==> src/rtl/seg_scan_pkg.sv <==
// ---------------------------------------------------------------------------
// | Module : seg_scan_pkg                                                   |
// | Shared state encoding, segment table and decoder enables for the scan. |
// | Revision: 1.0                                                           |
// ---------------------------------------------------------------------------
`default_nettype none

package seg_scan_pkg;

  typedef enum logic [1:0] {
    ST_IDLE  = 2'd0,
    ST_SHOW  = 2'd1,
    ST_BLANK = 2'd2
  } state_e;

  typedef struct packed {
    logic e1;
    logic e2;
    logic e3;
  } dec_en_t;

  localparam dec_en_t c_DEC_ON  = '{e1: 1'b1, e2: 1'b0, e3: 1'b0};
  localparam dec_en_t c_DEC_OFF = '{e1: 1'b0, e2: 1'b1, e3: 1'b1};

  localparam logic [7:0] c_SEG_DARK  = 8'hFF;
  localparam logic [6:0] c_SEG_BLANK = 7'h7F;

  // Active-low {g,f,e,d,c,b,a} for hex digits 0..F
  localparam logic [6:0] c_HEX_SEG [16] = '{
    7'h40, 7'h79, 7'h24, 7'h30, 7'h19, 7'h12, 7'h02, 7'h78,
    7'h00, 7'h10, 7'h08, 7'h03, 7'h46, 7'h21, 7'h06, 7'h0E
  };

  // Index of the most significant nonzero nibble; 0 when the word is zero.
  function automatic logic [2:0] msd_index(input logic [31:0] word);
    logic [2:0] idx;
    idx = 3'd0;
    for (int i = 1; i < 8; i++) begin
      if (word[4*i +: 4] != 4'd0) idx = 3'(i);
    end
    return idx;
  endfunction

endpackage

`default_nettype wire

==> src/rtl/seg_scan_ctrl_if.sv <==
// ---------------------------------------------------------------------------
// | Module : seg_scan_ctrl_if                                               |
// | Load handshake and display-drive bundle of the scan controller.         |
// | Revision: 1.0                                                           |
// ---------------------------------------------------------------------------
`default_nettype none

interface seg_scan_ctrl_if;
  logic [31:0] data_in;
  logic [7:0]  dp_in;
  logic        load_valid;
  logic        load_ready;
  logic        scan_en;
  logic        sel_a;
  logic        sel_b;
  logic        sel_c;
  logic        dec_e1;
  logic        dec_e2;
  logic        dec_e3;
  logic [7:0]  seg_n;
  logic        frame_done;

  modport master (
    output data_in, dp_in, load_valid, scan_en,
    input  load_ready, sel_a, sel_b, sel_c, dec_e1, dec_e2, dec_e3,
           seg_n, frame_done
  );

  modport slave (
    input  data_in, dp_in, load_valid, scan_en,
    output load_ready, sel_a, sel_b, sel_c, dec_e1, dec_e2, dec_e3,
           seg_n, frame_done
  );
endinterface

`default_nettype wire

==> src/rtl/hex7seg.sv <==
// ---------------------------------------------------------------------------
// | Module : hex7seg                                                        |
// | Combinational nibble to active-low 7-segment pattern.                   |
// | Revision: 1.0                                                           |
// ---------------------------------------------------------------------------
`default_nettype none

module hex7seg
  import seg_scan_pkg::*;
(
  input  logic [3:0] nibble_i,
  output logic [6:0] seg_o
);

  assign seg_o = c_HEX_SEG[nibble_i];

endmodule

`default_nettype wire

==> src/rtl/seg_scan_ctrl.sv <==
// ---------------------------------------------------------------------------
// | Module : seg_scan_ctrl                                                  |
// | 8-digit multiplexed 7-segment scanner with double-buffered load.        |
// | Option : LZ_BLANK_EN enables leading-zero blanking.                     |
// | Revision: 1.0                                                           |
// ---------------------------------------------------------------------------
`default_nettype none

module seg_scan_ctrl
  import seg_scan_pkg::*;
#(
  parameter int SCAN_DIV  = 50000,
  parameter int BLANK_CYC = 16
) (
  input  logic            clk,
  input  logic            rst_n,
  seg_scan_ctrl_if.slave  bus
);

  localparam int c_CNT_MAX = (SCAN_DIV > BLANK_CYC) ? SCAN_DIV : BLANK_CYC;
  localparam int c_CNT_W   = $clog2(c_CNT_MAX);
  localparam logic [c_CNT_W-1:0] c_SHOW_LOAD  = c_CNT_W'(SCAN_DIV - 1);
  localparam logic [c_CNT_W-1:0] c_BLANK_LOAD = c_CNT_W'(BLANK_CYC - 1);

  state_e               state_q, state_d;
  logic [2:0]           idx_q, idx_d;
  logic [c_CNT_W-1:0]   cnt_q, cnt_d;
  logic [31:0]          disp_data_q, disp_data_d;
  logic [7:0]           disp_dp_q, disp_dp_d;
  logic [31:0]          pend_data_q, pend_data_d;
  logic [7:0]           pend_dp_q, pend_dp_d;
  logic                 pend_full_q, pend_full_d;
  logic                 ready_q, ready_d;
  logic [2:0]           sel_q, sel_d;
  dec_en_t              dec_q, dec_d;
  logic [7:0]           seg_q, seg_d;
  logic                 frame_done_q, frame_done_d;

  logic                 w_accept;
  logic                 w_wrap;
  logic [3:0]           w_nibble;
  logic [6:0]           w_seg7;
  logic                 w_lz_blank;

  assign w_accept = bus.load_valid && ready_q;

  always_comb begin
    state_d     = state_q;
    idx_d       = idx_q;
    cnt_d       = cnt_q;
    disp_data_d = disp_data_q;
    disp_dp_d   = disp_dp_q;
    pend_data_d = pend_data_q;
    pend_dp_d   = pend_dp_q;
    pend_full_d = pend_full_q;
    w_wrap      = 1'b0;

    if (!bus.scan_en) begin
      state_d = ST_IDLE;
      idx_d   = 3'd0;
    end else begin
      case (state_q)
        ST_IDLE: begin
          state_d = ST_SHOW;
          idx_d   = 3'd0;
          cnt_d   = c_SHOW_LOAD;
        end
        ST_SHOW: begin
          if (cnt_q == '0) begin
            state_d = ST_BLANK;
            cnt_d   = c_BLANK_LOAD;
          end else begin
            cnt_d = cnt_q - 1'b1;
          end
        end
        ST_BLANK: begin
          if (cnt_q == '0) begin
            state_d = ST_SHOW;
            cnt_d   = c_SHOW_LOAD;
            idx_d   = idx_q + 3'd1;
            w_wrap  = (idx_q == 3'd7);
          end else begin
            cnt_d = cnt_q - 1'b1;
          end
        end
        default: begin
          state_d = ST_IDLE;
          idx_d   = 3'd0;
        end
      endcase
    end

    // A word accepted on the wrap edge cannot collide with a transfer:
    // acceptance requires the pending register to be empty.
    if (w_wrap && pend_full_q) begin
      disp_data_d = pend_data_q;
      disp_dp_d   = pend_dp_q;
      pend_full_d = 1'b0;
    end

    if (w_accept) begin
      if (state_q == ST_IDLE) begin
        disp_data_d = bus.data_in;
        disp_dp_d   = bus.dp_in;
      end else begin
        pend_data_d = bus.data_in;
        pend_dp_d   = bus.dp_in;
        pend_full_d = 1'b1;
      end
    end
  end

  assign w_nibble = disp_data_d[4*idx_d +: 4];

  hex7seg u_hex7seg (
    .nibble_i (w_nibble),
    .seg_o    (w_seg7)
  );

`ifdef LZ_BLANK_EN
  assign w_lz_blank = (idx_d > msd_index(disp_data_d));
`else
  assign w_lz_blank = 1'b0;
`endif

  // Outputs are computed from next-state so they land on the same edge.
  always_comb begin
    sel_d        = sel_q;
    dec_d        = c_DEC_OFF;
    seg_d        = c_SEG_DARK;
    frame_done_d = w_wrap;
    ready_d      = ~pend_full_d;

    if (state_d == ST_SHOW) begin
      sel_d = idx_d;
      dec_d = c_DEC_ON;
      seg_d = {~disp_dp_d[idx_d], (w_lz_blank ? c_SEG_BLANK : w_seg7)};
    end
  end

  always_ff @(posedge clk or negedge rst_n) begin
    if (!rst_n) begin
      state_q      <= ST_IDLE;
      idx_q        <= 3'd0;
      cnt_q        <= '0;
      disp_data_q  <= 32'd0;
      disp_dp_q    <= 8'd0;
      pend_data_q  <= 32'd0;
      pend_dp_q    <= 8'd0;
      pend_full_q  <= 1'b0;
      ready_q      <= 1'b1;
      sel_q        <= 3'd0;
      dec_q        <= c_DEC_OFF;
      seg_q        <= c_SEG_DARK;
      frame_done_q <= 1'b0;
    end else begin
      state_q      <= state_d;
      idx_q        <= idx_d;
      cnt_q        <= cnt_d;
      disp_data_q  <= disp_data_d;
      disp_dp_q    <= disp_dp_d;
      pend_data_q  <= pend_data_d;
      pend_dp_q    <= pend_dp_d;
      pend_full_q  <= pend_full_d;
      ready_q      <= ready_d;
      sel_q        <= sel_d;
      dec_q        <= dec_d;
      seg_q        <= seg_d;
      frame_done_q <= frame_done_d;
    end
  end

  assign bus.load_ready = ready_q;
  assign bus.sel_a      = sel_q[2];
  assign bus.sel_b      = sel_q[1];
  assign bus.sel_c      = sel_q[0];
  assign bus.dec_e1     = dec_q.e1;
  assign bus.dec_e2     = dec_q.e2;
  assign bus.dec_e3     = dec_q.e3;
  assign bus.seg_n      = seg_q;
  assign bus.frame_done = frame_done_q;

endmodule

`default_nettype wire

==> src/flat_wrapper.sv <==
// flat-port wrapper written by rule: the top's interface ports become plain ports
module seg_scan_ctrl_flat import seg_scan_pkg::*;
#(
  parameter int SCAN_DIV  = 50000,
  parameter int BLANK_CYC = 16
)
  (clk, rst_n, bus_data_in, bus_dp_in, bus_load_valid, bus_scan_en, bus_load_ready, bus_sel_a, bus_sel_b, bus_sel_c, bus_dec_e1, bus_dec_e2, bus_dec_e3, bus_seg_n, bus_frame_done);
  seg_scan_ctrl_if bus_i ();
  input  logic clk;
  input  logic rst_n;
  input wire logic [$bits(bus_i.data_in)-1:0] bus_data_in;
  input wire logic [$bits(bus_i.dp_in)-1:0] bus_dp_in;
  input wire logic [$bits(bus_i.load_valid)-1:0] bus_load_valid;
  input wire logic [$bits(bus_i.scan_en)-1:0] bus_scan_en;
  output wire logic [$bits(bus_i.load_ready)-1:0] bus_load_ready;
  output wire logic [$bits(bus_i.sel_a)-1:0] bus_sel_a;
  output wire logic [$bits(bus_i.sel_b)-1:0] bus_sel_b;
  output wire logic [$bits(bus_i.sel_c)-1:0] bus_sel_c;
  output wire logic [$bits(bus_i.dec_e1)-1:0] bus_dec_e1;
  output wire logic [$bits(bus_i.dec_e2)-1:0] bus_dec_e2;
  output wire logic [$bits(bus_i.dec_e3)-1:0] bus_dec_e3;
  output wire logic [$bits(bus_i.seg_n)-1:0] bus_seg_n;
  output wire logic [$bits(bus_i.frame_done)-1:0] bus_frame_done;
  assign bus_i.data_in = bus_data_in;
  assign bus_i.dp_in = bus_dp_in;
  assign bus_i.load_valid = bus_load_valid;
  assign bus_i.scan_en = bus_scan_en;
  assign bus_load_ready = bus_i.load_ready;
  assign bus_sel_a = bus_i.sel_a;
  assign bus_sel_b = bus_i.sel_b;
  assign bus_sel_c = bus_i.sel_c;
  assign bus_dec_e1 = bus_i.dec_e1;
  assign bus_dec_e2 = bus_i.dec_e2;
  assign bus_dec_e3 = bus_i.dec_e3;
  assign bus_seg_n = bus_i.seg_n;
  assign bus_frame_done = bus_i.frame_done;
  seg_scan_ctrl #(.SCAN_DIV(SCAN_DIV), .BLANK_CYC(BLANK_CYC)) u_core (.clk(clk), .rst_n(rst_n), .bus(bus_i));
endmodule
==> config.mk <==
export PLATFORM = asap7
export DESIGN_NAME = seg_scan_ctrl_flat
export DESIGN_NICKNAME = d
export VERILOG_FILES = /design/src/rtl/seg_scan_pkg.sv /design/src/rtl/seg_scan_ctrl_if.sv /design/src/rtl/hex7seg.sv /design/src/rtl/seg_scan_ctrl.sv /design/src/flat_wrapper.sv
export SDC_FILE = /design/constraint.sdc
export NUM_CORES = 1
export LEC_CHECK = 0
export ABC_AREA = 1
export ABC_CLOCK_PERIOD_IN_PS = 415
export BUFFER_PORTS_ARGS = -buffer_cell BUFx2_ASAP7_75t_R
export CAP_MARGIN = 20
export CELL_PAD_IN_SITES_DETAIL_PLACEMENT = 1
export CELL_PAD_IN_SITES_GLOBAL_PLACEMENT = 1
export CORE_MARGIN = 1
export CORE_UTILIZATION = 35
export CORNER = BC
export DETAILED_ROUTE_END_ITERATION = 16
export PLACE_DENSITY = 0.62
export REMOVE_ABC_BUFFERS = 1
export SYNTH_ARGS = -nofsm -noshare
export SYNTH_HDL_FRONTEND = slang
export SYNTH_SLANG_ARGS = --single-unit
export TNS_END_PERCENT = 100
==> constraint.sdc <==
# times in ps, capacitances in fF
create_clock -name clk -period 415 [get_ports clk]
set_input_delay 20.75 -clock clk [delete_from_list [all_inputs] [get_ports clk]]
set_output_delay 20.75 -clock clk [all_outputs]
set_load 2 [all_outputs]
==> asap7_excerpts/config.mk <==
# Excerpt of asap7/config.mk
# A value set with ?= is a default, which the design's own settings replace.
export DONT_USE_CELLS          = *x1p*_ASAP7* *xp*_ASAP7*
export DONT_USE_CELLS          += SDF* ICG*
export MIN_ROUTING_LAYER       ?= M2
export MIN_CLK_ROUTING_LAYER   ?= M4
export MAX_ROUTING_LAYER       ?= M7
==> asap7_excerpts/tech.lef <==
# Excerpt of asap7/lef/asap7_tech_1x_201209.lef
LAYER M1
  TYPE ROUTING ;
  DIRECTION VERTICAL ;
  PITCH 0.036 ;
  WIDTH 0.018 ;
END M1
LAYER M2
  TYPE ROUTING ;
  DIRECTION HORIZONTAL ;
  WIDTH 0.018 ;
  PITCH 0.045 0.036 ;
END M2
LAYER M3
  TYPE ROUTING ;
  DIRECTION VERTICAL ;
  PITCH 0.036 ;
  WIDTH 0.018 ;
END M3
LAYER M4
  TYPE ROUTING ;
  DIRECTION HORIZONTAL ;
  PITCH 0.048 ;
  WIDTH 0.024 ;
END M4
LAYER M5
  TYPE ROUTING ;
  DIRECTION VERTICAL ;
  PITCH 0.048 ;
  WIDTH 0.024 ;
END M5
LAYER M6
  TYPE ROUTING ;
  DIRECTION HORIZONTAL ;
  PITCH 0.064 ;
  WIDTH 0.032 ;
END M6
LAYER M7
  TYPE ROUTING ;
  DIRECTION VERTICAL ;
  PITCH 0.064 ;
  WIDTH 0.032 ;
  TYPE ROUTING ;
  DIRECTION VERTICAL ;
END M7
# Excerpt of asap7/lef/asap7sc7p5t_28_R_1x_220121a.lef
SITE asap7sc7p5t
  CLASS CORE ;
  SIZE 0.054 BY 0.270 ;
END asap7sc7p5t
==> asap7_excerpts/setRC.tcl <==
# Excerpt of asap7/setRC.tcl
# Resistance in kohm and capacitance in fF, per um of wire. Final timing uses extracted values instead.
set_layer_rc -layer M2 -resistance 4.62311E-02 -capacitance 1.84542E-01
set_layer_rc -layer M3 -resistance 3.63251E-02 -capacitance 1.53955E-01
set_layer_rc -layer M4 -resistance 2.03083E-02 -capacitance 1.89434E-01
set_layer_rc -layer M5 -resistance 1.93005E-02 -capacitance 1.71593E-01
set_layer_rc -layer M6 -resistance 1.18619E-02 -capacitance 1.76146E-01
set_layer_rc -layer M7 -resistance 1.25311E-02 -capacitance 1.47030E-01
set_wire_rc -signal -resistance 3.23151E-02 -capacitance 1.73323E-01
set_wire_rc -clock -resistance 5.13971E-02 -capacitance 1.44549E-01
==> asap7_excerpts/cells.lib <==
/* Excerpt of the cell library that the flow read, with its values unchanged. Cells: for some kinds
   of gate, the type with the most instances after synthesis of run 1. It also covers part of the
   worst setup path after synthesis of run 1. Some of that path's arcs have their delay table, with
   only the index points near the path's slews and loads. Where several tables fit an arc's edges,
   the slowest sets its delay; tables that set no delay on this path are left out. Further tables
   are examples, with their first few index points only. Units and nominal conditions, the same in
   each file, are given once. Other cells, attributes and tables are omitted. */
/* asap7/lib/NLDM/asap7sc7p5t_AO_RVT_FF_nldm_211120.lib.gz */
library (asap7sc7p5t_AO_RVT_FF_nldm_211120) {
  delay_model : table_lookup;
  capacitive_load_unit (1,ff);
  leakage_power_unit : "1pW";
  time_unit : "1ps";
  voltage_unit : "1V";
  nom_temperature : 0;
  nom_voltage : 0.77;
  operating_conditions (PVT_0P77V_0C) {
    process : 1;
    temperature : 0;
    voltage : 0.77;
  }
  cell (AO21x1_ASAP7_75t_R) {
    area : 0.08748;
    leakage_power () {
      value : 82.0151;
    }
    pin (Y) {
      direction : output;
      function : "(A1 * A2) + (B)";
      max_capacitance : 46.08;
    }
    pin (A1) {
      direction : input;
      capacitance : 0.620008;
      rise_capacitance : 0.620008;
      fall_capacitance : 0.611597;
    }
    pin (A2) {
      direction : input;
      capacitance : 0.634173;
      rise_capacitance : 0.634173;
      fall_capacitance : 0.634001;
    }
    pin (B) {
      direction : input;
      capacitance : 0.634463;
      rise_capacitance : 0.626818;
      fall_capacitance : 0.634463;
    }
  }
}
/* asap7/lib/NLDM/asap7sc7p5t_INVBUF_RVT_FF_nldm_220122.lib.gz */
library (asap7sc7p5t_INVBUF_RVT_FF_nldm_211120) {
  lu_table_template (delay_template_7x7_x1) {
    variable_1 : input_net_transition;
    variable_2 : total_output_net_capacitance;
  }
  cell (BUFx12f_ASAP7_75t_R) {
    area : 0.26244;
    pin (Y) {
      direction : output;
      function : "A";
      max_capacitance : 368.64;
      timing () {
        related_pin : "A";
        timing_sense : positive_unate;
        timing_type : combinational;
        cell_rise (delay_template_7x7_x1) {
          index_1 ("5, 10");
          index_2 ("11.52, 23.04, 46.08");
          values ( \
            "13.6289, 16.8438, 22.693", \
            "15.1454, 18.3575, 24.2125" \
          );
        }
      }
    }
    pin (A) {
      direction : input;
      capacitance : 2.60175;
      rise_capacitance : 2.60175;
      fall_capacitance : 2.59691;
    }
  }
  cell (INVx1_ASAP7_75t_R) {
    area : 0.04374;
    leakage_power () {
      value : 32.6162;
    }
    pin (Y) {
      direction : output;
      function : "!A";
      max_capacitance : 46.08;
    }
    pin (A) {
      direction : input;
      capacitance : 0.683716;
      rise_capacitance : 0.683678;
      fall_capacitance : 0.683716;
    }
  }
  cell (INVx8_ASAP7_75t_R) {
    area : 0.1458;
    pin (Y) {
      direction : output;
      function : "!A";
      max_capacitance : 368.64;
      timing () {
        related_pin : "A";
        timing_sense : negative_unate;
        timing_type : combinational;
        cell_rise (delay_template_7x7_x1) {
          index_1 ("5, 10");
          index_2 ("5.76, 11.52");
          values ( \
            "5.28048, 7.30787", \
            "6.68606, 8.97572" \
          );
        }
      }
    }
    pin (A) {
      direction : input;
      capacitance : 5.12139;
      rise_capacitance : 5.12139;
      fall_capacitance : 5.11801;
    }
  }
}
/* asap7/lib/NLDM/asap7sc7p5t_OA_RVT_FF_nldm_211120.lib.gz */
library (asap7sc7p5t_OA_RVT_FF_nldm_211120) {
  lu_table_template (delay_template_7x7_x1) {
    variable_1 : input_net_transition;
    variable_2 : total_output_net_capacitance;
  }
  cell (OAI21x1_ASAP7_75t_R) {
    area : 0.11664;
    pin (Y) {
      direction : output;
      function : "(!A1 * !A2) + (!B)";
      max_capacitance : 46.08;
      timing () {
        related_pin : "B";
        timing_sense : negative_unate;
        timing_type : combinational;
        when : "(!A1 * A2)";
        cell_fall (delay_template_7x7_x1) {
          index_1 ("5, 10, 20, 40");
          index_2 ("0.72, 1.44");
          values ( \
            "6.41503, 7.94793", \
            "7.78411, 9.36725", \
            "9.66994, 11.7389", \
            "12.1052, 14.8063" \
          );
        }
      }
    }
    pin (A1) {
      direction : input;
      capacitance : 1.23921;
      rise_capacitance : 1.23921;
      fall_capacitance : 1.22492;
    }
    pin (A2) {
      direction : input;
      capacitance : 1.07892;
      rise_capacitance : 1.07761;
      fall_capacitance : 1.07892;
    }
    pin (B) {
      direction : input;
      capacitance : 1.37889;
      rise_capacitance : 1.37827;
      fall_capacitance : 1.37889;
    }
  }
}
/* asap7/lib/NLDM/asap7sc7p5t_SIMPLE_RVT_FF_nldm_211120.lib.gz */
library (asap7sc7p5t_SIMPLE_RVT_FF_nldm_250407) {
  lu_table_template (delay_template_7x7) {
    variable_1 : input_net_transition;
    variable_2 : total_output_net_capacitance;
  }
  power_lut_template (power_template_7x7) {
    variable_1 : input_transition_time;
    variable_2 : total_output_net_capacitance;
  }
  cell (NOR2x1_ASAP7_75t_R) {
    area : 0.08748;
    cell_leakage_power : 45.8729;
    leakage_power () {
      value : 45.8729;
    }
    pin (Y) {
      direction : output;
      function : "(!A * !B)";
      max_capacitance : 46.08;
      internal_power () {
        related_pin : "B";
        rise_power (power_template_7x7) {
          index_1 ("5, 10");
          index_2 ("0.72, 1.44");
          values ( \
            "0.582777, 0.596245", \
            "0.567803, 0.578972" \
          );
        }
      }
    }
    pin (A) {
      direction : input;
      capacitance : 1.08944;
      rise_capacitance : 1.05275;
      fall_capacitance : 1.08944;
    }
    pin (B) {
      direction : input;
      capacitance : 1.10419;
      rise_capacitance : 1.10419;
      fall_capacitance : 1.10223;
    }
  }
  cell (NOR2x2_ASAP7_75t_R) {
    area : 0.1458;
    pin (Y) {
      direction : output;
      function : "(!A * !B)";
      max_capacitance : 92.16;
      timing () {
        related_pin : "B";
        timing_sense : negative_unate;
        timing_type : combinational;
        cell_fall (delay_template_7x7) {
          index_1 ("10, 20, 40");
          index_2 ("2.88, 5.76, 11.52");
          values ( \
            "9.18673, 12.7118, 19.545", \
            "11.553, 15.7468, 22.679", \
            "14.6501, 20.1329, 28.7236" \
          );
        }
      }
    }
    pin (A) {
      direction : input;
      capacitance : 2.10831;
      rise_capacitance : 2.03878;
      fall_capacitance : 2.10831;
    }
    pin (B) {
      direction : input;
      capacitance : 2.22658;
      rise_capacitance : 2.22658;
      fall_capacitance : 2.22236;
    }
  }
}
/* asap7/lib/NLDM/asap7sc7p5t_SEQ_RVT_FF_nldm_220123.lib */
library (asap7sc7p5t_SEQ_RVT_FF_nldm_220123) {
  power_lut_template (passive_power_template_7x1) {
    variable_1 : input_transition_time;
  }
  cell (DFFASRHQNx1_ASAP7_75t_R) {
    area : 0.37908;
    leakage_power () {
      value : 190.671;
    }
    pin (QN) {
      direction : output;
      function : "IQN";
      max_capacitance : 46.08;
    }
    pin (CLK) {
      direction : input;
      capacitance : 0.503152;
      rise_capacitance : 0.503152;
      fall_capacitance : 0.502958;
      internal_power () {
        when : "(!D * !RESETN * !SETN * !QN)";
        rise_power (passive_power_template_7x1) {
          index_1 ("5, 10");
          values ( \
            "0.3345, 0.32966" \
          );
        }
      }
    }
    pin (D) {
      direction : input;
      capacitance : 0.623429;
      rise_capacitance : 0.623429;
      fall_capacitance : 0.620511;
    }
    pin (RESETN) {
      direction : input;
      capacitance : 0.802909;
      rise_capacitance : 0.802909;
      fall_capacitance : 0.800303;
    }
    pin (SETN) {
      direction : input;
      capacitance : 1.16446;
      rise_capacitance : 1.16211;
      fall_capacitance : 1.16446;
    }
    ff (IQN,IQNN) {
      clear : "!SETN";
      clocked_on : "CLK";
      next_state : "!D";
      preset : "!RESETN";
    }
  }
}
# ---- Word-level counts from Yosys, hierarchy flattened
# Memories as Yosys holds them, arrays and structs flattened.
# Index checks and enable logic that the tools add are counted.
dict set report op_classes {
  addsub 2
  n_mul 0
  n_div 0
  order_cmp 2
  n_eq_ne 4
  n_shift 1
  mux 28
  bitwise 4
  n_reduce_logical 7
}
# operator count
set ops {}
lappend ops {{$mux 32} 3}
lappend ops {{$pmux 16 s3} 1}
lappend ops {{$mux 16} 2}
lappend ops {{$mux 8} 4}
lappend ops {{$shiftx 32x6->4} 1}
lappend ops {{$logic_not 16->1} 1}
lappend ops {{$sub 16x1->16 const B} 1}
lappend ops {{$mux 7} 2}
lappend ops {{$mux 3} 3}
lappend ops {{$mux 1} 7}
lappend ops {{$mux 2} 3}
lappend ops {{$pmux 2 s3} 1}
lappend ops {{$pmux 3 s2} 1}
lappend ops {{$ge 5x5->1 const B} 1}
lappend ops {{$not 4->5} 1}
lappend ops {{$eq 2x1->1 const B} 2}
lappend ops {{$lt 3x4->1 const B} 1}
lappend ops {{$reduce_and 2->1} 2}
lappend ops {{$add 3x1->3 const B} 1}
lappend ops {{$bmux 1 s3} 1}
lappend ops {{$eq 3x3->1 const B} 1}
lappend ops {{$not 1->1} 3}
lappend ops {{$reduce_bool 3->1} 1}
lappend ops {{$eq 2x2->1 const B} 1}
lappend ops {{other kinds (2)} 3}
dict set report word_totals {
  ff_bits 118
  latch_bits 0
  ram_bits 0
  mem_bits_ro 112
  inputBits 44
  output_inout_bits 16
  wordCells 64
  memories 1
}
# name words word_bits rd rd_ports_with_merged_regs wr line
set mem_list {}
lappend mem_list {{(no name shown)} 16 7 1 0 0 hex7seg.sv:15} ;# assign seg_o = c_HEX_SEG[nibble_i];

# ---- Logic depth before layout (Yosys ltp)
# Gate-level depths: netlist of run 1.
dict set report depth {
  depth_word 14
  ltp_mapped 19
  ltp_nobuf 18
}

# ---- By module
# From an unflattened synthesis of run 1, not the netlist that was laid out.
dict set report hier_totals {
  cells_unflattened 712
  area_unflattened_um2 99.421
}
# mod instances cells_each area_each_um2 seq_area_each_um2
set modules_own_cells {}
lappend modules_own_cells {seg_scan_ctrl 1 672 94.551 43.973}
lappend modules_own_cells {hex7seg 1 40 4.870 0.000}

# ---- Least setup slack after synthesis of run 1
# OpenSTA, ideal clock, no wires.
dict set report synth_path {
  path_kind {reg-to-reg}
  from {register u_core.cnt_q[5]}
  to {register u_core.seg_q[5], in the netlist u_core.bus.seg_n[5]}
  setup_time_ps 14.9
  arrival_ps 307.9
  t_required_ps 400.1
  path_slack_ps 92.2
  stages_incl_launch_ff 19
  period_less_slack_ps 322.8
  cell_sequence {DFFASRHQNx1 NAND2x2 NOR2x2 NAND2x2 NOR2x2 NOR2x2 NOR2x2 AO21x2 BUFx12f INVx8 BUFx12f OAI21x1 OAI21x1 NOR2x1 NOR2x2 AOI21x1 INVx1 NAND2x1 NAND2x2}
}
dict set report synth_between {
  elab_chain_len 14
  elab_cells_between_ends 22
}
# element line
set synth_rtl {}
lappend synth_rtl {{from (decl)} seg_scan_ctrl.sv:27} ;# logic [c_CNT_W-1:0] cnt_q, cnt_d;
lappend synth_rtl {{from (signal assigned)} seg_scan_ctrl.sv:159} ;# cnt_q <= cnt_d;
lappend synth_rtl {{$logic_not 16->1 *} {seg_scan_ctrl.sv:69, seg_scan_ctrl.sv:77}}
lappend synth_rtl {{$mux 1} seg_scan_ctrl.sv:77} ;# if (cnt_q == '0) begin
lappend synth_rtl {{$mux 1} seg_scan_ctrl.sv:62} ;# case (state_q)
lappend synth_rtl {{$mux 1} seg_scan_ctrl.sv:58} ;# if (!bus.scan_en) begin
lappend synth_rtl {{$logic_and 1x1->1} seg_scan_ctrl.sv:95} ;# if (w_wrap && pend_full_q) begin
lappend synth_rtl {{$mux 32} seg_scan_ctrl.sv:95}
lappend synth_rtl {{$mux 32} seg_scan_ctrl.sv:102} ;# if (state_q == ST_IDLE) begin
lappend synth_rtl {{$mux 32} seg_scan_ctrl.sv:101} ;# if (w_accept) begin
lappend synth_rtl {{$shiftx 32x6->4} seg_scan_ctrl.sv:113} ;# assign w_nibble = disp_data_d[4*idx_d +: 4];
lappend synth_rtl {{$not 4->5 (not written as such)} hex7seg.sv:15}
lappend synth_rtl {{$mem_v2 16x7} n/a}
lappend synth_rtl {{$mux 7 (not written as such) (2 in series)} hex7seg.sv:15}
lappend synth_rtl {{$mux 8 *} seg_scan_ctrl.sv:134} ;# if (state_d == ST_SHOW) begin
lappend synth_rtl {{via u_core.seg_d[5]} seg_scan_ctrl.sv:36} ;# logic [7:0] seg_q, seg_d;
lappend synth_rtl {{to (signal assigned)} seg_scan_ctrl.sv:154} ;# seg_q <= c_SEG_DARK;
lappend synth_rtl {{to (signal assigned)} seg_scan_ctrl.sv:168} ;# seg_q <= seg_d;
lappend synth_rtl {{to (decl)} seg_scan_ctrl.sv:36}
# The timed path passes the listed nets; every way through them passes the cells marked *. The select of a mux whose other input is x is not followed.
# A chain may end at the register's enable or synchronous reset.

# ---- Worst setup path in the final report of run 1
dict set report layout_path {
  from {register u_core.cnt_q[1]}
  to {register u_core.seg_q[3], in the netlist u_core.bus.seg_n[3]}
}
# The elaborated chain is that of the path after synthesis.

# ---- The excerpt's cells in the synthesized netlist of run 1
# cell_type count total_area_um2
set synth_cell_usage {}
lappend synth_cell_usage {DFFASRHQNx1 116 43.973}
lappend synth_cell_usage {INVx1 109 4.768}
lappend synth_cell_usage {NOR2x1 100 8.748}
lappend synth_cell_usage {AO21x1 61 5.336}
lappend synth_cell_usage {OAI21x1 45 5.249}
lappend synth_cell_usage {NOR2x2 8 1.166}
lappend synth_cell_usage {BUFx12f 3 0.787}
lappend synth_cell_usage {INVx8 1 0.146}
lappend synth_cell_usage {{types not in the excerpt (29)} 266 27.687}
lappend synth_cell_usage {total 709 97.861}

# ---- Cell delays on the worst setup path before layout of run 1
# OpenSTA, ideal clock, no wires.
dict set report synth_path_start {
  path_kind {reg-to-reg}
  launch_clk_at_ps 0.0
}
# cell_type pins edges in_slew_ps fanout load_cap_fF cell_delay_ps
set synth_arcs {}
lappend synth_arcs {DFFASRHQNx1 {CLK to QN} {rise to fall} 0.0 3 4.40 50.3}
lappend synth_arcs {NAND2x2 {B to Y} {fall to rise} 34.0 2 3.09 16.3}
lappend synth_arcs {NOR2x2 {A to Y} {rise to fall} 19.2 2 2.82 12.7}
lappend synth_arcs {NAND2x2 {B to Y} {fall to rise} 14.0 5 8.04 18.5}
lappend synth_arcs {NOR2x2 {A to Y} {rise to fall} 30.3 6 5.83 19.5}
lappend synth_arcs {NOR2x2 {B to Y} {fall to rise} 23.4 5 4.94 16.0}
lappend synth_arcs {NOR2x2 {B to Y} {rise to fall} 21.4 4 2.93 11.8}
lappend synth_arcs {AO21x2 {A2 to Y} {fall to fall} 15.5 1 2.60 21.7}
lappend synth_arcs {BUFx12f {A to Y} {fall to fall} 11.0 7 12.53 16.2}
lappend synth_arcs {INVx8 {A to Y} {fall to rise} 9.9 5 7.19 7.2}
lappend synth_arcs {BUFx12f {A to Y} {rise to rise} 8.6 10 13.82 15.4}
lappend synth_arcs {OAI21x1 {B to Y} {rise to fall} 11.7 1 1.08 8.9}
lappend synth_arcs {OAI21x1 {A2 to Y} {fall to rise} 10.9 1 1.05 9.9}
lappend synth_arcs {NOR2x1 {A to Y} {rise to fall} 13.4 1 2.22 13.2}
lappend synth_arcs {NOR2x2 {B to Y} {fall to rise} 16.4 7 9.97 20.9}
lappend synth_arcs {AOI21x1 {A2 to Y} {rise to fall} 33.5 3 2.81 15.0}
lappend synth_arcs {INVx1 {A to Y} {fall to rise} 20.9 2 2.16 14.0}
lappend synth_arcs {NAND2x1 {B to Y} {rise to fall} 17.8 1 2.04 11.1}
lappend synth_arcs {NAND2x2 {A to Y} {fall to rise} 14.6 1 0.62 9.4}
dict set report synth_capture {
  arrival_ps 307.9
  t_required_ps 400.1
  path_slack_ps 92.2
}

==> flow_summary.toml, run 1 <==
[status]
run_status = "completed"

[min_path]
holdCritPathClass = "in2reg"
hp-start = "bus_data_in[31]"
hold_path_depth = 5
min_to = "u_core.disp_data_q[31]$_DFF_PN0_"

[final_layout]
nets = 1075
fin_area_um2 = 125
diodes = 0
multi_input_area_um2 = 45.1
area_delta_synth_final_pct = 27.8
fillers = 1861
final_util_pct = 45.5
final_layout_size_suffix_gt1_share_pct = 34.1
seqCellArea_um2 = 44.0

[critical_path]
critPathArrivalTime_ps = 413
critPathLaunchType = "flip-flop"
rrSetupSlack_ps = 50
r2r-end = "u_core.bus.seg_n[3]$_DFF_PN1_"
crit_type = "reg2reg"
slowest_stage = "DFFASRHQNx1"
worst-path-buf-inv = 2
crit_fanout = 12
critPathLaunch = "u_core.cnt_q[1]$_DFFE_PN0P_"
rr_startpoint = "u_core.cnt_q[1]$_DFFE_PN0P_"
critPathMostFrequentCell = "NOR2x2"
cpPeakStageDelay_ps = 50
critPathTopFamily = "simple AND/OR/NAND/NOR gates"
crit_chain = "NAND2x2 -> NOR2x2 -> NAND2x2 -> NOR2x2 -> NOR2x2 -> NOR2x2 -> NOR2x1 -> OA21x2 -> INVx4 -> AOI21x1 -> NOR2x1 -> NOR2x1 -> NOR2x2 -> INVx4 -> NAND2x2 -> NAND2x1 -> NAND2x1 -> NAND2x2"
r2r_cells = 18
end_kind = "flip-flop"
required_ps = 463

[synthesis]
synth_seq_cells = 116
synth.area.top_cells = "DFFASRHQNx1, NOR2x1, AOI21x1, AO21x1, OAI21x1"
post-synth-top-count-cell = "DFFASRHQNx1"
syn_area_um2 = 97.9
yosysSeqAreaShare_pct = 44.9
synth.largest_area_cell = "DFFASRHQNx1"
syn_inst = 709
ys_async_sr_fraction_pct = 100
synth.top_cells.by_count = "DFFASRHQNx1, INVx1, NOR2x1, AO21x1, AOI21x1"
yosys_warnings = 1
synth_ff_type = "DFFASRHQNx1"
synth_top_area_share_pct = 44.9
synth.distinct_cells = 37
postSynthAreaPerCell_um2 = 0.138

[timing]
slew_headroom_pct = 51.6
worstMarginPinSlew_ps = 155
drv_slew = 0
finalHoldViolations = 0
setup_viol = 0
fin_ws_ps = 50.2
fmax_mhz = 2740
rsz0062_at_grt = "false"
min_period_ps = 365
post-route-period-util_pct = 87.9
skew_ps = 6.44

[power_and_ir_drop]
vdd_drop_max_mv = 4.47
power.density_nw_per_um2 = 14200
p_leak_nw = 62.4
power.total_w = 0.00177

[routing]
dr.pass1.iters = 3
wl_m2_um = 853
drc = 0
avgRoutedWirePerCell_um = 1.78
routed-wl-m4_um = 109
vias = 6866
highest_layer = "M5"
drt-initial-drc-count = 106
post_drt_via_cell_ratio = 5.89
drt_wl_total_mm = 2.07
ant_nets = 0
wl_m3_mm = 1.06

[floorplanning]
initial_core_util_pct = 35.6
fp.dieH_um = 18.7
die_w_um = 18.7
io_pins = 60
die-area_um2 = 350
design.core.area_um2 = 275
rows = 61

[grt]
grt_pass1_wl_mm = 3.39
grt_usage_pct = 7.63
grt_max_degree = 49
grt_pass1_vias = 6961
overflow = 0

[clock_network]
clk_pin_slew_ps = 12
clkLatencyLatePin_ps = 64
clockBufferDepth = 2
h-tree-depth = 4
cts-resized-gates = 0
cts_setup_buffers = 0
tritoncts = "done"
cts_made_buffers = 17
clock-sinks = 116
cts_root_buf = "BUFx4"

[place]
place_hpwl_mm = 1.40
dpl_cell_area_um2 = 109
portBuffers = 59
gp_congestion = 0.533
place_ws_ps = 54.4

[run]
max_cap_violations = 0
==> through the flow <==
stage | setup TNS, ps | hold WS, ps | std cells
2_1_floorplan | -3.83 | -5.04 | 790
3_3_place_gp | 0 | 36.9 | 982
3_5_place_dp | 0 | 31.5 | 983
4_1_cts | 0 | 0.0876 | 1161
5_1_grt | 0 | 0.0803 | 1166
6_report | 0 | 1.59 | 1166
==> registers in the layout, indices dropped and copies added (netlist names) <==
| name | count |
|---|---|
| u_core.bus.dec_e2 | 1 |
| u_core.cnt_q | 16 |
| u_core.disp_dp_q | 8 |
| u_core.sel_q | 3 |
| u_core.bus.load_ready | 1 |
| u_core.pend_full_q | 1 |
| u_core.pend_dp_q | 8 |
| u_core.disp_data_q | 32 |
| u_core.pend_data_q | 32 |
| u_core.bus.seg_n | 8 |
| u_core.state_q | 2 |
| u_core.bus.frame_done | 1 |
| u_core.idx_q | 3 |
==> report_power, final <==
part	leakage (nW)	internal, W	switching (W)
Clock	4.60	0.000296	0.000196
Sequential	13.5	0.000581	0.0000832
Combinational	44.3	0.000302	0.000313
Total	62.4	0.00118	0.000592
==> cell usage in the layout (no fill, tap or decap), types with 13 or more instances in the layout <==
cell type and count:
NOR2x1 100, BUFx2 209, AOI21x1 57, OR2x2 27, DFFASRHQNx1 116, OA21x2 24, OAI21x1 45, BUFx10 16
NAND2x1 49, NAND2x2 13, AO21x1 61, TIEHIx1 116, INVx1 109
==> what timing repair did <==
item                       in CTS  in global routing
hold endpoints to repair      109                  5
setup endpoints to repair       0                  0
hold buffers                  146                  5
==> cell type report <==
| cell class | count | area share (%) |
|---|---|---|
| Multi-Input combinational cell | 440 | 36.0 |
| Clock inverter | 11 | 0.711 |
| Clock buffer | 21 | 3.35 |
| Sequential cell | 116 | 35.2 |
| Tie cell | 116 | 4.06 |
| Inverter | 118 | 4.39 |
| Tap cell | 122 | 2.84 |
| Timing Repair Buffer | 222 | 13.5 |
==> logic make-up after synthesis <==
| logic type | share of synthesized area [%] |
|---|---|
| buf+inv | 9.12 |
| flops | 44.9 |
| xor+xnor | 0.656 |
| other cells | 0.0447 |
| compound gates | 23.3 |
| simple gates | 21.9 |
==> worst max path at each step <==
stage	endpoint	slack, ps	cells after the start
4_1_cts	u_core.bus.seg_n[3]$_DFF_PN1_	50	18
3_3_place_gp	u_core.bus.seg_n[3]$_DFF_PN1_	61	18
6_report	u_core.bus.seg_n[3]$_DFF_PN1_	50	18
2_1_floorplan	u_core.bus.seg_n[3]$_DFF_PN1_	-4	16
3_5_place_dp	u_core.bus.seg_n[3]$_DFF_PN1_	54	18
5_1_grt	u_core.bus.seg_n[3]$_DFF_PN1_	31	18
==> worst min-delay path, cell delays in order <==
cell and delay [ps]:
BUFx2 10, BUFx2 14, OR2x2 18, NAND2x1 9
INVx1 5
==> per-layer routing <==
layer	global-route usage [%]	up-vias
M3	15.9	228
M6	0	0
M4	1.95	43
M1	-	2766
M2	17.4	3829
M7	0	-
M5	1.91	0
Power figures use the tool's default switching activity.
==> run 2: changes to the inputs <==
CORE_UTILIZATION = 29   (was 35)
PLACE_DENSITY = 0.53   (was 0.62)
==> run 2 against run 1 <==
Against the previous run:
- die area grew 18%
- global-route usage shrank 0.61 points
- register-to-register slack lost 8 ps
- routed wire length grew 8.4%
- via count grew 1.6%
- non-clock buffer count grew 6
- core utilization shrank 7.5 points
- critical endpoint is now u_core.bus.seg_n[6]$_DFF_PN1_
- final cell count grew 1.5%
- first-iteration DRC count grew 21%
- clock power is essentially flat
==> flow_summary.toml, run 2 (synthesized netlist as in run 1, its figures left out) <==
[grt]
grt_pass1_vias = 7033
grt_max_degree = 50
grt_pass1_wl_mm = 3.62
overflow = 0
grt_usage_pct = 7.02

[routing]
wl_m3_mm = 1.13
post_drt_via_cell_ratio = 5.89
routed-wl-m4_um = 83
highest_layer = "M5"
drt-initial-drc-count = 128
dr.pass1.iters = 3
avgRoutedWirePerCell_um = 1.90
ant_nets = 0
wl_m2_um = 977
drt_wl_total_mm = 2.24
drc = 0
vias = 6973

[timing]
post-route-period-util_pct = 89.7
worstMarginPinSlew_ps = 174
setup-tns-final_ps = 0
finalHoldViolations = 0
skew_ps = 3.91
drv_slew = 0
slew_headroom_pct = 45.6
whs_ps = 4.45
min_period_ps = 372
rsz0062_at_grt = "false"
fmax_mhz = 2690
setup_viol = 0

[place]
place_hpwl_mm = 1.50
dpl_cell_area_um2 = 110
gp_congestion = 0.535
portBuffers = 59

[critical_path]
slowest_stage = "DFFASRHQNx1"
crit_chain = "NAND2x2 -> NOR2x2 -> NAND2x2 -> NOR2x2 -> NOR2x2 -> NOR2x2 -> AO21x2 -> INVx8 -> NOR2x1 -> NOR2x1 -> AOI21x1 -> NAND2x1 -> NAND2x2 -> AND2x2 -> NOR2x1 -> NAND2x1 -> NAND2x2"
cp-endpoint = "u_core.bus.seg_n[6]$_DFF_PN1_"
rr_startpoint = "u_core.cnt_q[1]$_DFFE_PN0P_"
worst-path-buf-inv = 1
end_kind = "flip-flop"
required_ps = 461
critPathLaunch = "u_core.cnt_q[1]$_DFFE_PN0P_"
critPathArrivalTime_ps = 419
crit_type = "reg2reg"
rrSetupSlack_ps = 43
critPathTopFamily = "simple AND/OR/NAND/NOR gates"
crit_fanout = 23
r2r_cells = 17
critPathLaunchType = "flip-flop"
cpPeakStageDelay_ps = 50
r2r-end = "u_core.bus.seg_n[6]$_DFF_PN1_"
cp.depth = 17

[final_layout]
area_delta_synth_final_pct = 28.5
fillers = 2101
nets = 1081
fin_area_um2 = 126
diodes = 0
seqCellArea_um2 = 44.0
final_common_cell = "BUFx2"
final_layout_size_suffix_gt1_share_pct = 34.3
multi_input_area_um2 = 44.9
reg_top3 = "u_core.disp_data_q (32), u_core.pend_data_q (32), u_core.cnt_q (16)"
layout_common_cells = "BUFx2, DFFASRHQNx1, TIEHIx1"

[power_and_ir_drop]
p_switching_w = 0.000581
power.density_nw_per_um2 = 14100
p_seq_share_pct = 37.5
vdd_drop_max_mv = 3.07
clkPwrFrac_pct = 27.6
internal_power_w = 0.00119
p_leak_nw = 62.7
sw_frac_of_total_pct = 32.8
combPwrFrac_pct = 34.9

[floorplanning]
design.core.area_um2 = 331
die_w_um = 20.4
fp.dieH_um = 20.4
rows = 67
die-area_um2 = 415
initial_core_util_pct = 29.6
io_pins = 60

[clock_network]
clock-sinks = 116
cts_setup_buffers = 0
tritoncts = "done"
cts-resized-gates = 0
clockBufferDepth = 2
cts_made_buffers = 17
clkLatencyLatePin_ps = 62
clk_pin_slew_ps = 11
cts_root_buf = "BUFx4"
cts_hold_buffers = 153
h-tree-depth = 4

[status]
run_status = "completed"

[run]
max_cap_violations = 0

[min_path]
holdCritPathClass = "in2reg"
## run 2: changes by cell type in the layout (fill, tap and decap cells not counted), sizes merged
cell,before,now
BUF,243,252
INV,129,125
## run 2: metrics by stage
stage / utilization [%] / setup slack (ps) / total power [W] / instances
final: 38.0 / 42.6 / 0.00177 / 1183
after detailed placement: 33.1 / 49.3 / 0.00119 / 999
after CTS: 38.0 / 43.6 / 0.00179 / 1183
after global placement: 33.0 / 55.2 / 0.00119 / 998
after global routing: 38.0 / 23.9 / 0.00184 / 1183
after floorplan: - / -3.63 / 0.00111 / 790
## run 2: worst min path at each step
stage / start / endpoint / slack [ps] / cells after the start
5_1_grt: bus_data_in[5] / u_core.disp_data_q[5]$_DFF_PN0_ / 3 / 5
3_3_place_gp: bus_data_in[26] / u_core.pend_data_q[26]$_DFFE_PN0P_ / 37 / 2
6_report: bus_data_in[30] / u_core.disp_data_q[30]$_DFF_PN0_ / 4 / 6
3_5_place_dp: rst_n / u_core.disp_dp_q[6]$_DFF_PN0_ / 35 / 1
4_1_cts: bus_data_in[30] / u_core.disp_data_q[30]$_DFF_PN0_ / 1 / 6
2_1_floorplan: rst_n / u_core.bus.dec_e2$_DFF_PN1_ / -5 / 0
## run 2: worst register-to-register path: cells and delay by family (launching register included)
kind | cells | stage delay [ps]
AO/OA/AOI/OAI | 2 | 50
buffers and inverters | 1 | 24
flip-flops | 1 | 50
AND/OR/NAND/NOR | 14 | 233
## run 2: final cells by class
class / instances / area share [%]
Clock buffer: 24 / 3.55
Clock inverter: 7 / 0.429
Inverter: 118 / 4.37
Multi-Input combinational cell: 440 / 35.7
Sequential cell: 116 / 35.0
Tap cell: 134 / 3.11
Tie cell: 116 / 4.04
Timing Repair Buffer: 228 / 13.8
## run 2: power groups by stage
stage                     clock (W)  sequential, W  combinational (W)
after detailed placement          0       0.000673           0.000519
final                      0.000489       0.000664           0.000616
after CTS                  0.000502       0.000665           0.000619
after global placement            0       0.000672           0.000517
after floorplan                   0       0.000664           0.000442
after global routing       0.000513       0.000672           0.000654
## run 2: layer usage
| metal | vias up | GRT usage [%] |
|---|---|---|
| M1 | 2778 | - |
| M2 | 3989 | 16.0 |
| M3 | 156 | 14.5 |
| M4 | 50 | 1.82 |
| M5 | 0 | 1.83 |
| M6 | 0 | 0 |
| M7 | - | 0 |
==> run 3: changes to the inputs <==
CORE_MARGIN = 1.2   (was 1)
==> run 3 against run 2 <==
Against the previous run:
- die area is 4.0% higher
- final cell count is 0.51% lower
- first-iteration DRC count up 12%
- highest routed layer unchanged
- register-to-register slack better by 9.6 ps
- critical path type unchanged
==> flow_summary.toml, run 3 (synthesized netlist as in run 1, its figures left out) <==
[routing]
avgRoutedWirePerCell_um = 1.85
drt-initial-drc-count = 143
vias = 6868
dr.pass1.iters = 4
post_drt_via_cell_ratio = 5.84
drt_wl_total_mm = 2.18
drc = 0
ant_nets = 0

[clock_network]
tritoncts = "done"
cts-resized-gates = 0
clockBufferDepth = 2
clk_pin_slew_ps = 11
cts_root_buf = "BUFx4"
clkLatencyLatePin_ps = 64
clock-sinks = 116
h-tree-depth = 4
cts_made_buffers = 17

[floorplanning]
rows = 67
die_w_um = 20.8
fp.dieH_um = 20.8
die-area_um2 = 431
io_pins = 60
design.core.area_um2 = 331
initial_core_util_pct = 29.6

[critical_path]
critPathMostFrequentCell = "NOR2x2"
critPathTopFamily = "simple AND/OR/NAND/NOR gates"
critPathArrivalTime_ps = 410
required_ps = 462
crit_chain = "NAND2x2 -> NOR2x2 -> NAND2x2 -> NOR2x2 -> NOR2x2 -> NOR2x2 -> NOR2x1 -> OA21x2 -> INVx4 -> OAI21x1 -> OAI21x1 -> NOR2x1 -> NOR2x2 -> INVx4 -> NAND2x2 -> NAND2x1 -> NAND2x1 -> NAND2x2"
crit_type = "reg2reg"
worst-path-buf-inv = 2
slowest_stage = "DFFASRHQNx1"
end_kind = "flip-flop"
cpPeakStageDelay_ps = 54
crit_fanout = 10
critPathLaunchType = "flip-flop"

[final_layout]
diodes = 0
layout_common_cells = "BUFx2, DFFASRHQNx1, TIEHIx1"
final_layout_size_suffix_gt1_share_pct = 34.0
nets = 1074
fin_area_um2 = 126
final_common_cell = "BUFx2"
area_delta_synth_final_pct = 28.8
reg_top3 = "u_core.disp_data_q (32), u_core.pend_data_q (32), u_core.cnt_q (16)"

[power_and_ir_drop]
p_leak_nw = 63.5
power.density_nw_per_um2 = 14500
vdd_drop_max_mv = 3.20
power.total_w = 0.00183

[timing]
setup_viol = 0
worstMarginPinSlew_ps = 208
post-route-period-util_pct = 87.4
rsz0062_at_grt = "false"
min_period_ps = 363
finalHoldViolations = 0
drv_slew = 0
slew_headroom_pct = 34.9
whs_ps = 2.07
fmax_mhz = 2760
skew_ps = 4.37

[grt]
grt_pass1_wl_mm = 3.50
grt_usage_pct = 6.45
grt_max_degree = 60
grt_pass1_vias = 6891
overflow = 0

[place]
place_hpwl_mm = 1.49
gp_congestion = 0.526
dpl_cell_area_um2 = 109
portBuffers = 59

[run]
max_cap_violations = 0

[min_path]
holdCritPathClass = "in2reg"

[status]
run_status = "completed"
## run 3: cell type report
class	count	area, µm²
Fill cell	2049	205
Inverter	118	5.50
Tap cell	134	3.91
Timing Repair Buffer	221	16.7
Multi-Input combinational cell	440	45.1
Clock buffer	28	5.44
Clock inverter	4	0.321
Tie cell	116	5.07
Sequential cell	116	44.0
## run 3: worst paths after layout
| check | startpoint | endpoint | slack [ps] | depth (start not counted) |
|---|---|---|---|---|
| setup / recovery | u_core.cnt_q[5]$_DFFE_PN0P_ | u_core.bus.seg_n[3]$_DFF_PN1_ | 52 | 18 |
| hold / removal | bus_scan_en | u_core.bus.frame_done$_DFF_PN0_ | 2 | 4 |
| setup reg to reg | u_core.cnt_q[5]$_DFFE_PN0P_ | u_core.bus.seg_n[3]$_DFF_PN1_ | 52 | 18 |
| hold reg to reg | u_core.cnt_q[3]$_DFFE_PN0P_ | u_core.cnt_q[3]$_DFFE_PN0P_ | 42 | 1 |
| max in group asynchronous | rst_n | u_core.cnt_q[11]$_DFFE_PN0P_ | 321 | 4 |
| min in group asynchronous | rst_n | u_core.pend_dp_q[1]$_DFFE_PN0P_ | 6 | 3 |
## run 3: timing repair
action                    4_1_cts  5_1_grt
setup buffers                   0        0
hold buffers                  148        0
hold endpoints to repair      129        0
## run 3: per-stage QoR
step | instances | setup WS (ps) | TNS [ps] | util [%]
after global routing | 1177 | 33.2 | 0 | 38.0
after detailed placement | 997 | 57.5 | 0 | 33.1
after floorplan | 790 | -3.63 | -3.83 | -
after CTS | 1177 | 53.9 | 0 | 38.0
final | 1177 | 52.2 | 0 | 38.0
after global placement | 997 | 58.5 | 0 | 33.1
## run 3: layer usage
metal | global-route usage [%] | wire length, µm | up-vias
M1 | - | - | 2764
M2 | 14.7 | 951 | 3896
M3 | 13.0 | 1080 | 153
M4 | 1.92 | 89 | 55
M5 | 1.90 | 61 | 0
M6 | 0 | 0 | 0
M7 | 0 | 0 | -
## run 3: worst min-delay path: cells and delay by family
family        cells  cell delay, ps
buf+inv           2              20
simple gates      2              34
## run 3: power breakdown
| group | switching (W) | total (W) | internal (W) |
|---|---|---|---|
| sequential | 0.0000838 | 0.000665 | 0.000581 |
| combinational | 0.000310 | 0.000612 | 0.000301 |
| clock | 0.000187 | 0.000554 | 0.000368 |
| total | 0.000581 | 0.00183 | 0.00125 |
